## src/rtl/dmem_arb_pkg.sv

```systemverilog
// Shared encodings for the dual-thread data-memory arbiter.
package dmem_arb_pkg;

    typedef enum logic [1:0] {
        IDLE = 2'd0,
        WAIT = 2'd1,
        RESP = 2'd2,
        ERR  = 2'd3
    } arb_state_e;

    localparam logic T0 = 1'b0;
    localparam logic T1 = 1'b1;

    // TIMEOUT never exceeds 255, so an 8-bit wait counter always suffices.
    localparam int unsigned WCNT_W = 8;

endpackage

```

## src/rtl/rr_arbiter_2.sv

```systemverilog
// Two-requester round-robin picker; the last granted thread loses the next tie.
module rr_arbiter_2
    import dmem_arb_pkg::*;
(
    input  logic clk,
    input  logic rst,
    input  logic req0,
    input  logic req1,
    input  logic take,
    output logic gnt_valid_c,
    output logic gnt_id_c
);

    logic last_grant;

    always_comb begin
        gnt_valid_c = req0 | req1;
        gnt_id_c    = T0;
        if (req0 && req1) begin
            gnt_id_c = ~last_grant;
        end else if (req1) begin
            gnt_id_c = T1;
        end
    end

    // Reset to T1 so thread 0 wins the first tie.
    always_ff @(posedge clk) begin
        if (rst) begin
            last_grant <= T1;
        end else if (take) begin
            last_grant <= gnt_id_c;
        end
    end

endmodule

```

## src/rtl/dual_thread_dmem_arbiter.sv

```systemverilog
// Shares one single-ported data memory between the MEM stages of two IU threads,
// one transaction at a time with round-robin priority and a wait timeout.
module dual_thread_dmem_arbiter
    import dmem_arb_pkg::*;
#(
    parameter int unsigned AW      = 32,
    parameter int unsigned DW      = 32,
    parameter int unsigned TIMEOUT = 64,
    parameter int unsigned CNT_W   = 16
) (
    input  logic             clk,
    input  logic             rst,
    input  logic             req0,
    input  logic             we0,
    input  logic [AW-1:0]    addr0,
    input  logic [DW-1:0]    wdata0,
    output logic [DW-1:0]    rdata0,
    output logic             rvalid0,
    output logic             err0,
    output logic             stall_mem0,
    input  logic             req1,
    input  logic             we1,
    input  logic [AW-1:0]    addr1,
    input  logic [DW-1:0]    wdata1,
    output logic [DW-1:0]    rdata1,
    output logic             rvalid1,
    output logic             err1,
    output logic             stall_mem1,
    output logic             mem_en,
    output logic             mem_we,
    output logic [AW-1:0]    mem_addr,
    output logic [DW-1:0]    mem_wdata,
    input  logic [DW-1:0]    mem_rdata,
    input  logic             mem_ready,
    output logic             owner,
    output logic [CNT_W-1:0] conflict_cnt
);

    localparam logic [WCNT_W-1:0] WAIT_LAST = WCNT_W'(TIMEOUT - 1);
    localparam logic [CNT_W-1:0]  CNT_MAX   = {CNT_W{1'b1}};

    arb_state_e        state_q;
    arb_state_e        state_d;
    logic              grant_c;
    logic              gnt_valid_c;
    logic              gnt_id_c;
    logic [WCNT_W-1:0] wcnt_q;

    rr_arbiter_2 u_rr (
        .clk         (clk),
        .rst         (rst),
        .req0        (req0),
        .req1        (req1),
        .take        (grant_c),
        .gnt_valid_c (gnt_valid_c),
        .gnt_id_c    (gnt_id_c)
    );

    always_ff @(posedge clk) begin
        if (rst) begin
            state_q <= IDLE;
        end else begin
            state_q <= state_d;
        end
    end

    // mem_ready takes priority over the timeout on the last allowed wait cycle.
    always_comb begin
        state_d = state_q;
        grant_c = 1'b0;
        case (state_q)
            IDLE: begin
                if (gnt_valid_c) begin
                    grant_c = 1'b1;
                    state_d = WAIT;
                end
            end
            WAIT: begin
                if (mem_ready) begin
                    state_d = RESP;
                end else if (wcnt_q == WAIT_LAST) begin
                    state_d = ERR;
                end
            end
            RESP:    state_d = IDLE;
            ERR:     state_d = IDLE;
            default: state_d = IDLE;
        endcase
    end

    // Granted request is latched once so later input changes cannot disturb the access.
    always_ff @(posedge clk) begin
        if (rst) begin
            owner     <= T0;
            mem_we    <= 1'b0;
            mem_addr  <= '0;
            mem_wdata <= '0;
        end else if (grant_c) begin
            owner     <= gnt_id_c;
            mem_we    <= (gnt_id_c == T1) ? we1 : we0;
            mem_addr  <= (gnt_id_c == T1) ? addr1 : addr0;
            mem_wdata <= (gnt_id_c == T1) ? wdata1 : wdata0;
        end
    end

    always_ff @(posedge clk) begin
        if (rst) begin
            mem_en  <= 1'b0;
            rvalid0 <= 1'b0;
            rvalid1 <= 1'b0;
            err0    <= 1'b0;
            err1    <= 1'b0;
        end else begin
            mem_en  <= (state_d == WAIT);
            rvalid0 <= (state_d == RESP) && (owner == T0);
            rvalid1 <= (state_d == RESP) && (owner == T1);
            err0    <= (state_d == ERR) && (owner == T0);
            err1    <= (state_d == ERR) && (owner == T1);
        end
    end

    always_ff @(posedge clk) begin
        if (rst) begin
            wcnt_q <= '0;
        end else if (grant_c) begin
            wcnt_q <= '0;
        end else if (state_q == WAIT) begin
            wcnt_q <= wcnt_q + WCNT_W'(1);
        end
    end

    // Only loads update the owner's read data; it holds between loads.
    always_ff @(posedge clk) begin
        if (rst) begin
            rdata0 <= '0;
            rdata1 <= '0;
        end else if ((state_q == WAIT) && mem_ready && !mem_we) begin
            if (owner == T0) begin
                rdata0 <= mem_rdata;
            end else begin
                rdata1 <= mem_rdata;
            end
        end
    end

    always_ff @(posedge clk) begin
        if (rst) begin
            conflict_cnt <= '0;
        end else if ((state_q == IDLE) && req0 && req1 && (conflict_cnt != CNT_MAX)) begin
            conflict_cnt <= conflict_cnt + CNT_W'(1);
        end
    end

    assign stall_mem0 = req0 & ~(rvalid0 | err0);
    assign stall_mem1 = req1 & ~(rvalid1 | err1);

endmodule

```

## config.mk

```make
export PLATFORM = asap7
export DESIGN_NAME = dual_thread_dmem_arbiter
export DESIGN_NICKNAME = d
export VERILOG_FILES = /design/src/rtl/dmem_arb_pkg.sv /design/src/rtl/rr_arbiter_2.sv /design/src/rtl/dual_thread_dmem_arbiter.sv
export SDC_FILE = /design/constraint.sdc
export NUM_CORES = 1
export LEC_CHECK = 0
export ABC_AREA = 1
export BUFFER_PORTS_ARGS = -buffer_cell BUFx4_ASAP7_75t_R
export CELL_PAD_IN_SITES_DETAIL_PLACEMENT = 0
export CELL_PAD_IN_SITES_GLOBAL_PLACEMENT = 1
export CORE_ASPECT_RATIO = 0.7
export CORE_MARGIN = 1
export CORE_UTILIZATION = 42
export CORNER = WC
export CTS_CLUSTER_SIZE = 12
export DETAILED_ROUTE_END_ITERATION = 10
export PLACE_DENSITY = 0.88
export SLEW_MARGIN = 40
export SYNTH_ARGS = -nofsm -noshare
export SYNTH_HDL_FRONTEND = slang
export SYNTH_SLANG_ARGS = --single-unit
```

## constraint.sdc

```tcl
# times in ps, capacitances in fF
create_clock -name clk -period 700 [get_ports clk]
set_input_delay 140 -clock clk [delete_from_list [all_inputs] [get_ports clk]]
set_output_delay 140 -clock clk [all_outputs]
set_load 3 [all_outputs]
```

### Yosys cells after proc, flatten, opt, wreduce, memory -nomap -nowiden

Index checks and enable logic that the tools add are counted.
W data, S select, Z words.

* output and inout bits: 153
* bits in latches: 0
* register bits: 162
* input bits: 167
* memories: 0
* logic and storage cells: 61
* RAM bits: 0
* ROM bits: 0

* multipliers: 0
* shift operators: 0
* div/mod/pow operators: 0
* bitwise logic cells: 9
* eq/ne operators: 8
* muxes and demuxes: 11
* $add $sub $neg: 2
* order comparisons: 0
* reduce and logical (&&, ||, !) cells: 16

Operator list (count)
* $mux W32: 2
* $add A16 B1 Y16 const B: 1
* $ne A16 B16 Y1 const B: 1
* $logic_and A1 B1 Y1: 10
* $add A8 B1 Y8 const B: 1
* $eq A2 B2 Y1 const B: 4
* $eq A8 B6 Y1 const B: 1
* $mux W2: 3
* $pmux W2 S3: 1
* $mux W1: 5
* $eq A2 B1 Y1 const B: 2
* $not A1 Y1: 4
* $reduce_and A2 Y1: 2
* $reduce_or A2 Y1: 2
* $or A1 B1 Y1: 3
* $and A1 B1 Y1: 2
* $logic_not A2 Y1: 1
* $logic_not A1 Y1: 1

### Depth between registers and ports, before layout

Gate-level depths: netlist of run 1.

* depth in word-level cells: 6
* mapped depth: 9
* depth with buffers taken out: 9

### Modules after synthesis

From an unflattened synthesis of run 1, not the netlist that was laid out.

* cells, all modules: 1048
* area, all modules: 121.933 um^2

Modules (own cells, without submodules)
* dual_thread_dmem_arbiter: sequential area each 46.948 um^2, cells each 1039, area an instance 120.956 um^2, instances 1
* rr_arbiter_2: sequential area each 0.292 um^2, cells each 9, area an instance 0.977 um^2, instances 1

### Worst setup path before layout of run 1

No wires, ideal clock.

* kind: in2reg
* from: input port req0
* to: register mem_addr[0]
* required time: 670.2 ps
* slack: 297.6 ps
* library setup time: 29.8 ps
* stages: 7
* data arrival time: 372.6 ps
* cells stage by stage: INVx1 > OAI21x1 > BUFx2 > BUFx2 > NOR2x1 > AO21x1 > OAI22x1

* longest elaborated chain between the ends: 3

Ends and longest elaborated chain
* from (decl): RTL line dual_thread_dmem_arbiter.sv:13 `input logic req0,`
* $or A1 B1 Y1 or $logic_and A1 B1 Y1 (tied branches): RTL line rr_arbiter_2.sv:17, rr_arbiter_2.sv:19
* $mux W1 (on tied branches): RTL line dual_thread_dmem_arbiter.sv:73, rr_arbiter_2.sv:19
* $mux W1 or $mux W32 (tied branches): RTL line dual_thread_dmem_arbiter.sv:71, dual_thread_dmem_arbiter.sv:101
* to (signal assigned): RTL line dual_thread_dmem_arbiter.sv:101 `mem_addr <= (gnt_id_c == T1) ? addr1 : addr0;`
* to (decl): RTL line dual_thread_dmem_arbiter.sv:31 `output logic [AW-1:0] mem_addr,`

Parallel ways exist; a longest one is shown, timed or not.
A chain may end at the register's enable or synchronous reset.

### Worst setup path in the final report of run 1

* from: register state_q[1]
* to: register mem_wdata[30]

* longest elaborated chain between the ends: 2

Ends and longest elaborated chain
* from (decl): RTL line dual_thread_dmem_arbiter.sv:42 `arb_state_e state_q;`
* from (signal assigned): RTL line dual_thread_dmem_arbiter.sv:63 `state_q <= state_d;`
* $logic_not A2 Y1: RTL line dual_thread_dmem_arbiter.sv:71 `case (state_q)`
* $mux W1: RTL line dual_thread_dmem_arbiter.sv:71
* to (signal assigned): RTL line dual_thread_dmem_arbiter.sv:102 `mem_wdata <= (gnt_id_c == T1) ? wdata1 : wdata0;`
* to (decl): RTL line dual_thread_dmem_arbiter.sv:32 `output logic [DW-1:0] mem_wdata,`

Every way passes these cells.

==> results of run 1 <==
## through the flow
step / hold WS (ps) / instances / total power [mW] / util, %
finish: 61.2 / 1333 / 0.597 / 54.8
global route: 55.1 / 1333 / 0.614 / 54.8
CTS: 55.0 / 1327 / 0.598 / 54.1
detailed placement: 76.8 / 1296 / 0.383 / 51.9
global placement: 76.7 / 1296 / 0.383 / 51.9
floorplan: 74.6 / 974 / 0.339 / -
## final cells by class
cell class	instances	share of cell area, %
Timing Repair Buffer	339	23.8
Sequential cell	162	31.4
Clock buffer	28	3.88
Clock inverter	3	0.165
Multi-Input combinational cell	464	31.8
Tap cell	102	1.98
Inverter	235	6.93
## worst min-delay path by stage
stage | startpoint | endpoint | slack, ps
2_1_floorplan | mem_wdata[3]$_SDFFE_PP0P_ | mem_wdata[3]$_SDFFE_PP0P_ | 75
3_3_place_gp | mem_wdata[13]$_SDFFE_PP0P_ | mem_wdata[13]$_SDFFE_PP0P_ | 77
3_5_place_dp | mem_wdata[24]$_SDFFE_PP0P_ | mem_wdata[24]$_SDFFE_PP0P_ | 77
4_1_cts | rst | conflict_cnt[15]$_SDFFE_PP0P_ | 55
5_1_grt | rst | conflict_cnt[15]$_SDFFE_PP0P_ | 55
6_report | rst | conflict_cnt[15]$_SDFFE_PP0P_ | 61
## Yosys cell counts
cell and instances:
OR3x1 4, OR4x1 1, NOR3x1 3, NAND2x2 2
OA21x2 6, AOI21x1 10, AND2x2 12, BUFx12f 2
AND3x4 1, AND3x1 16, NOR2x1 95, OAI22x1 65
DFFHQNx1 162, INVx3 1, BUFx2 57, AO21x1 76
BUFx6f 47, OAI21x1 6, XOR2x2 2, NAND2x1 94
OA211x2 65, INVx1 230, NOR2x2 1, NAND3x1 3
BUFx3 7, INVx2 4, AO22x1 1, AND4x1 1
## flip-flops by register name (all words and copies together), names as in the netlist, 2 cells and up
name          count
conflict_cnt     16
mem_addr         32
rdata0           32
rdata1           32
state_q           2
wcnt_q            8
mem_wdata        32
## layer usage
metal / routed length (um) / share of wire [%] / up-vias / track usage (%)
M5: 259 / 10 / 2 / 5.52
M4: 281 / 11 / 257 / 5.40
M3: 1080 / 42 / 472 / 15.4
M1: - / - / 3465 / -
M2: 949 / 37 / 4187 / 17.8
M6: 2 / 0.078 / 0 / 0.0895
M7: 0 / 0 / - / 0
## cell usage in the layout (no fill, tap or decap), types with 12 or more instances in the layout
cell type / instances
NAND2x1: 94
INVx1: 229
OAI22x1: 65
DFFHQNx1: 162
AO21x1: 76
NOR2x1: 95
AND2x2: 12
BUFx10: 20
AND3x1: 16
BUFx4: 320
OA211x2: 65
## critical path, cell delays in order, from the launching register on
cell and delay, ps:
DFFHQNx1 105, AND2x2 54, OA21x2 38, NOR2x1 53
INVx4 33, BUFx8 56, BUFx24 53, OAI22x1 32
## logic make-up after synthesis
kind of cell	after synthesis	synth area share, %
AOI/OAI and AO/OA	229	22.4
xor gates and xnor gates	2	0.273
DFF	162	40.2
buffers and inverters	348	19.2
and+or+nand+nor	233	18.0
## power by group
group / internal [mW] / total [mW] / switching, mW
combinational: 0.0668 / 0.129 / 0.0604
sequential: 0.238 / 0.249 / 0.0106
clock: 0.138 / 0.219 / 0.0807
total: 0.443 / 0.597 / 0.152
==> flow_metrics.py, run 1 <==
metrics = {
    "power": {
        "power.density_nw_per_um2": 3970,
        "leakagePower_nw": 2220,
        "peakVddDrop_v": 0.00180,
    },
    "detailed_routing": {
        "ant_nets": 0,
        "num_vias": 8383,
        "wire_per_inst_um": 1.93,
        "drc": 0,
        "avgViaCountPerCell": 6.29,
        "dr.pass1.iters": 4,
        "drtIter0Drc": 157,
        "drt_wl_total_um": 2570,
    },
    "floorplan": {
        "die-width_um": 22.0,
        "core-area_um2": 274,
        "fp-row-count": 51,
        "io_pins": 320,
        "initial_core_util_pct": 42.8,
        "die_h_um": 16.0,
        "dieArea_um2": 352,
    },
    "synthesis": {
        "syn_avg_cell_area_um2": 0.121,
        "yosysTopAreaCell": "DFFHQNx1",
        "synthCells": 974,
        "ys_top_cells_by_area": "DFFHQNx1 40%, INVx1 8.6%, OAI22x1 8.1%, NOR2x1 7.1%, NAND2x1 7.0%",
        "synth-seq-area-share_pct": 40.2,
        "ys_ff_latch": 162,
        "synth_top_area_share_pct": 40.2,
        "synth_area_um2": 118,
        "yosysWarnings": 1,
        "synth_nets": 1141,
        "synth_cell_types": 28,
    },
    "clocking": {
        "post-cts-setup-buffers": 0,
        "cts_tree": "done",
        "numCtsBuffers": 17,
        "clk_latency_ps": 125,
        "clockBufferDepth": 2,
        "cts_max_level": 4,
        "clk_pin_slew_ps": 23,
        "post_cts_resize_count": 0,
        "cts_sinks": 162,
        "clock_tree.root_cell": "BUFx4",
        "cts_hold_buf": 0,
    },
    "layout": {
        "fillers": 1448,
        "insertedDiodeCount": 0,
        "drive_gt1_share_pct": 37.8,
        "syn_to_final_growth_pct": 27.8,
        "design_area_um2": 150,
        "multi_input_area_um2": 47.8,
        "final_nets": 1386,
        "register_area_um2": 47.2,
    },
    "run_status": {
        "status": "finished, final reports clean",
    },
    "placed_design": {
        "place_ws_ps": 196,
        "hpwlAfterDp_um": 2000,
        "place_congestion": 0.554,
        "portBuffers": 319,
        "post_dp_cell_area_um2": 142,
    },
    "timing": {
        "max_clock_freq_mhz": 2090,
        "slew_headroom_pct": 44.7,
        "setup_tns_ps": 0,
        "rsz0062_at_grt": "false",
        "final-setup-viol-count": 0,
        "skew_ps": 8.76,
        "drv_slew": 0,
        "setup_slack_ps": 222,
        "fin_crit_ps": 478,
        "hold_viol": 0,
        "tightest_slew_ps": 177,
        "post-route-period-util_pct": 68.3,
    },
    "worst_setup_path": {
        "critPathRequiredTime_ps": 796,
        "end_kind": "flop",
        "cp.arrival_ps": 574,
        "worstSetupPathType": "flop to flop",
        "worstSetupStartpoint": "state_q[1]$_SDFF_PP0_",
        "r2r_end": "mem_wdata[30]$_SDFFE_PP0P_",
        "worstSetupEndpoint": "mem_wdata[30]$_SDFFE_PP0P_",
        "crit_fanout": 29,
        "r2r-start": "state_q[1]$_SDFF_PP0_",
        "regToRegSetupSlack_ps": 222,
        "r2r_cells": 7,
        "worstSetupStartpointType": "flop",
    },
    "global_route": {
        "gr-usage-all-layers_pct": 8.87,
        "grt_pass1_wl_um": 3990,
        "grt_pass1_vias": 8042,
        "grt_max_degree": 78,
        "grt-ovfl-total": 0,
    },
    "hold_path": {
        "worstHoldPathType": "input port to flop",
        "min_path_cells": 2,
    },
    "job": {
        "maxCapViolCount": 0,
    },
}
No activity file was read; power rests on OpenSTA's default activity.
==> inputs of run 2 (changes only) <==
--- a/config.mk
+++ b/config.mk
@@ -11,11 +11,11 @@
 export CELL_PAD_IN_SITES_GLOBAL_PLACEMENT = 1
 export CORE_ASPECT_RATIO = 0.7
 export CORE_MARGIN = 1
-export CORE_UTILIZATION = 42
+export CORE_UTILIZATION = 39
 export CORNER = WC
 export CTS_CLUSTER_SIZE = 12
 export DETAILED_ROUTE_END_ITERATION = 10
-export PLACE_DENSITY = 0.88
+export PLACE_DENSITY = 0.82
 export SLEW_MARGIN = 40
 export SYNTH_ARGS = -nofsm -noshare
 export SYNTH_HDL_FRONTEND = slang
==> constraint.sdc (replaced) <==
# times in ps, capacitances in fF
create_clock -name clk -period 480 [get_ports clk]
set_input_delay 96 -clock clk [delete_from_list [all_inputs] [get_ports clk]]
set_output_delay 96 -clock clk [all_outputs]
set_load 3 [all_outputs]
==> run 2 against run 1 <==
Clock-buffer cell count is 2 lower; core utilization is 4.5 points lower; worst setup slack worse by 170 ps; non-clock buffer count is 1 lower; largest cell class unchanged; critical path type is now flop to primary output; final area is 1.0% lower; clock power is 34% higher; register-to-register slack worse by 160 ps.
==> flow_metrics.py, run 2 (synthesized netlist as in run 1, its figures left out) <==
metrics = {
    "run_status": {
        "status": "finished, final reports clean",
    },
    "floorplan": {
        "die-width_um": 22.7,
        "dieArea_um2": 376,
        "core-area_um2": 296,
        "initial_core_util_pct": 39.7,
        "die_h_um": 16.5,
        "fp-row-count": 53,
        "io_pins": 320,
    },
    "clocking": {
        "post_cts_resize_count": 0,
        "clk_latency_ps": 125,
        "post-cts-setup-buffers": 0,
        "clock_tree.root_cell": "BUFx4",
        "cts_sinks": 162,
        "clockBufferDepth": 2,
        "clk_pin_slew_ps": 23,
        "cts_max_level": 4,
        "cts_tree": "done",
        "cts_hold_buf": 0,
        "numCtsBuffers": 17,
    },
    "timing": {
        "final-setup-viol-count": 0,
        "max_clock_freq_mhz": 2360,
        "fin_crit_ps": 423,
        "tightest_slew_ps": 167,
        "setup_tns_ps": 0,
        "skew_ps": 7.80,
        "drv_slew": 0,
        "slew_headroom_pct": 47.7,
        "setup_slack_ps": 56.6,
        "fin_hold_ws_ps": 14.1,
        "rsz0062_at_grt": "false",
        "post-route-period-util_pct": 88.2,
        "hold_viol": 0,
    },
    "detailed_routing": {
        "num_vias": 8330,
        "dr.pass1.iters": 3,
        "wire_per_inst_um": 1.96,
        "avgViaCountPerCell": 6.24,
        "ant_nets": 0,
        "drt_wl_total_um": 2620,
        "drtIter0Drc": 149,
        "drc": 0,
    },
    "layout": {
        "syn_to_final_growth_pct": 26.5,
        "insertedDiodeCount": 0,
        "final_nets": 1385,
        "instances_no_fill": 1336,
        "final_cell_mix": "320 x BUFx4, 229 x INVx1, 162 x DFFHQNx1, 95 x NOR2x1, 94 x NAND2x1",
        "drive_gt1_share_pct": 37.7,
        "layout_commonest_cell": "BUFx4",
    },
    "worst_setup_path": {
        "cp.arrival_ps": 327,
        "end_kind": "primary output",
        "critPathRequiredTime_ps": 384,
        "regToRegSetupSlack_ps": 58,
        "worstSetupPathType": "flop to primary output",
        "worstSetupStartpointType": "flop",
        "crit_fanout": 5,
    },
    "hold_path": {
        "worstHoldPathType": "input port to flop",
    },
    "power": {
        "leakagePower_nw": 2180,
        "power.density_nw_per_um2": 5650,
        "peakVddDrop_v": 0.00248,
        "power_mw": 0.840,
    },
    "global_route": {
        "grt_max_degree": 78,
        "grt_pass1_wl_um": 4100,
        "grt_pass1_vias": 8285,
        "grt-ovfl-total": 0,
        "gr-usage-all-layers_pct": 8.63,
    },
    "placed_design": {
        "portBuffers": 319,
        "place_inst": 1305,
        "place_congestion": 0.572,
        "place_ws_ps": 56.0,
        "hpwlAfterDp_um": 2050,
    },
    "job": {
        "maxCapViolCount": 0,
    },
}
[run 2: area by class of cell]
type,count,area [um2]
timing repair buffer,338,34.5
inverter,235,10.4
clock buffer,26,5.06
fill,1607,147
clock inverter,5,0.612
multi-input combinational,464,47.8
sequential,162,47.2
tap,106,3.09
[run 2: where the power goes]
| part | switching, mW | leakage (nW) | total (mW) | internal, mW |
|---|---|---|---|---|
| combinational | 0.0880 | 1640 | 0.184 | 0.0940 |
| clock | 0.119 | 110 | 0.293 | 0.174 |
| sequential | 0.0155 | 431 | 0.364 | 0.348 |
| total | 0.222 | 2180 | 0.840 | 0.616 |
[run 2: worst paths after layout]
| check | startpoint | end | cells after the start |
|---|---|---|---|
| hold / removal | rst | conflict_cnt[15]$_SDFFE_PP0P_ | 2 |
| setup reg to reg | state_q[1]$_SDFF_PP0_ | mem_addr[9]$_SDFFE_PP0P_ | 6 |
| hold reg to reg | mem_wdata[7]$_SDFFE_PP0P_ | mem_wdata[7]$_SDFFE_PP0P_ | 1 |
| setup / recovery | owner$_SDFFE_PP0P_ | owner | 2 |
[run 2: worst max-delay path, stage by stage, from the launching register on]
cell and delay (ps):
DFFHQNx1 108, INVx2 38, BUFx4 55
[run 2: metal layers]
metal | global-route usage [%] | share of wire (%) | routed length [um]
M7 | 0 | 0 | 0
M5 | 3.69 | 7.7 | 203
M6 | 0 | 0 | 0
M3 | 15.9 | 44 | 1150
M2 | 18.1 | 38 | 999
M4 | 4.95 | 10 | 269
[run 2: stage by stage]
step	instance area (um2)	util [%]
global placement	143	48.3
CTS	149	50.2
finish	149	50.2
floorplan	118	-
global route	149	50.2
detailed placement	143	48.3
==> inputs of run 3 (changes only) <==
--- a/config.mk
+++ b/config.mk
@@ -16,6 +16,7 @@
 export CTS_CLUSTER_SIZE = 12
 export DETAILED_ROUTE_END_ITERATION = 10
 export PLACE_DENSITY = 0.82
+export REMOVE_ABC_BUFFERS = 1
 export SLEW_MARGIN = 40
 export SYNTH_ARGS = -nofsm -noshare
 export SYNTH_HDL_FRONTEND = slang
==> run 3 against run 2 <==
Cell count is 0.97% higher; routed wire length is 1.4% higher; sequential cell count stayed put; total power is 4.4% higher; final area is 1.6% higher; combinational power hardly changed; worst setup slack worse by 5.4 ps; die area stayed put; fmax is 1.2% lower; clock skew is 2.2 ps higher; largest cell class unchanged.
==> flow_metrics.py, run 3 (synthesized netlist as in run 1, its figures left out) <==
metrics = {
    "placed_design": {
        "place_ws_ps": 22.2,
        "place_congestion": 0.554,
        "hpwlAfterDp_um": 2100,
        "portBuffers": 319,
    },
    "power": {
        "p_int_mw": 0.639,
        "power_mw": 0.877,
        "clkPwrFrac_pct": 37.5,
        "power.density_nw_per_um2": 5810,
        "p_sw_mw": 0.236,
        "combPwrFrac_pct": 21.1,
        "switching_share_pct": 26.9,
        "p_seq_share_pct": 41.4,
        "leakagePower_nw": 2220,
        "peakVddDrop_v": 0.00223,
    },
    "timing": {
        "drv_slew": 0,
        "hold_viol": 0,
        "max_clock_freq_mhz": 2330,
        "slew_headroom_pct": 51.9,
        "setup_tns_ps": 0,
        "tightest_slew_ps": 154,
        "skew_ps": 10.0,
        "rsz0062_at_grt": "false",
        "post-route-period-util_pct": 89.3,
        "fin_crit_ps": 429,
        "setup_slack_ps": 51.2,
        "final-setup-viol-count": 0,
    },
    "layout": {
        "register_area_um2": 47.2,
        "drive_gt1_share_pct": 38.4,
        "syn_to_final_growth_pct": 28.6,
        "final_cell_mix": "320 x BUFx4, 229 x INVx1, 162 x DFFHQNx1, 95 x NOR2x1, 94 x NAND2x1",
        "final_util_pct": 51.1,
        "insertedDiodeCount": 0,
        "layout_commonest_cell": "BUFx4",
        "fillers": 1574,
        "multi_input_area_um2": 47.8,
        "final_nets": 1397,
    },
    "worst_setup_path": {
        "critPathRequiredTime_ps": 596,
        "crit_fanout": 13,
        "r2r_cells": 7,
        "regToRegSetupSlack_ps": 51,
        "r2r_end": "rdata0[10]$_SDFFE_PP0P_",
        "r2r-start": "state_q[1]$_SDFF_PP0_",
        "cp.arrival_ps": 545,
        "worstSetupStartpointType": "flop",
        "worstSetupPathType": "flop to flop",
        "end_kind": "flop",
    },
    "floorplan": {
        "io_pins": 320,
        "die_h_um": 16.5,
        "dieArea_um2": 376,
        "initial_core_util_pct": 39.7,
        "fp-row-count": 53,
        "core-area_um2": 296,
        "die-width_um": 22.7,
    },
    "detailed_routing": {
        "avgViaCountPerCell": 6.24,
        "drc": 0,
        "dr.pass1.iters": 3,
        "num_vias": 8422,
        "ant_nets": 0,
        "drtIter0Drc": 140,
        "drt_wl_total_um": 2660,
        "wire_per_inst_um": 1.97,
    },
    "clocking": {
        "cts_hold_buf": 0,
        "post-cts-setup-buffers": 0,
        "cts_max_level": 4,
        "cts_sinks": 162,
        "cts_tree": "done",
        "clock_tree.root_cell": "BUFx4",
        "clk_pin_slew_ps": 26,
        "post_cts_resize_count": 0,
        "clk_latency_ps": 127,
        "numCtsBuffers": 17,
        "clockBufferDepth": 2,
    },
    "hold_path": {
        "min_path_cells": 2,
        "min-delay-start": "rst",
        "worstHoldPathType": "input port to flop",
        "hold_end": "conflict_cnt[15]$_SDFFE_PP0P_",
    },
    "job": {
        "maxCapViolCount": 0,
    },
    "global_route": {
        "grt_pass1_vias": 8301,
        "grt_use_m3_pct": 14.8,
        "grt_max_degree": 36,
        "gr-usage-all-layers_pct": 8.68,
        "grt_pass1_wl_um": 4120,
        "grt-ovfl-total": 0,
        "use_m4_pct": 5.98,
        "busiest_layer": "M2",
        "use_m2_pct": 18.1,
    },
    "run_status": {
        "status": "finished, final reports clean",
    },
}
run 3: cell type report:
cell class | instances | share of cell area [%]
inverter | 235 | 6.89
clock inverter | 8 | 0.974
sequential | 162 | 31.3
tap | 106 | 2.05
timing repair buffer | 350 | 23.6
multi-input combinational | 464 | 31.6
clock buffer | 24 | 3.59
run 3: worst max-delay path by stage:
stage / from / to / slack, ps / cells after the start
after floorplan: req0 / mem_addr[0]$_SDFFE_PP0P_ / -514 / 5
after global routing: state_q[1]$_SDFF_PP0_ / rdata0[23]$_SDFFE_PP0P_ / 36 / 7
after CTS: owner$_SDFFE_PP0P_ / owner / 49 / 2
after detailed placement: req0 / mem_wdata[2]$_SDFFE_PP0P_ / 22 / 7
after global placement: req0 / mem_wdata[2]$_SDFFE_PP0P_ / 32 / 7
final: state_q[1]$_SDFF_PP0_ / rdata0[10]$_SDFFE_PP0P_ / 51 / 7
run 3: through the flow:
step / cells / instance area, um2 / hold slack (ps)
floorplan: 861 / 105 / 74.7
global placement: 1313 / 144 / 76.7
detailed placement: 1315 / 144 / 76.8
CTS: 1347 / 151 / 12.3
global route: 1349 / 151 / 7.41
finish: 1349 / 151 / 16.2
run 3: worst max-delay path, cell delays in order (launching register included):
cell and delay [ps]:
DFFHQNx1 105, INVx3 23, NOR2x2 30, AND3x4 53, NAND2x2 47, BUFx2 80
NAND2x1 21, OA211x2 56
run 3: power groups by stage:
| stage | Clock, mW | Sequential (mW) | Combinational (mW) |
|---|---|---|---|
| 4_1_cts | 0.333 | 0.363 | 0.187 |
| 3_5_place_dp | 0 | 0.374 | 0.187 |
| 5_1_grt | 0.343 | 0.364 | 0.195 |
| 6_report | 0.329 | 0.363 | 0.185 |
| 2_1_floorplan | 0 | 0.372 | 0.119 |
| 3_3_place_gp | 0 | 0.374 | 0.185 |
run 3: layer usage:
layer  up-vias  wire [um]
M4         235        351
M6           2          4
M2        4203        989
M7           -          0
M3         489       1080
M5           4        232
M1        3489          -
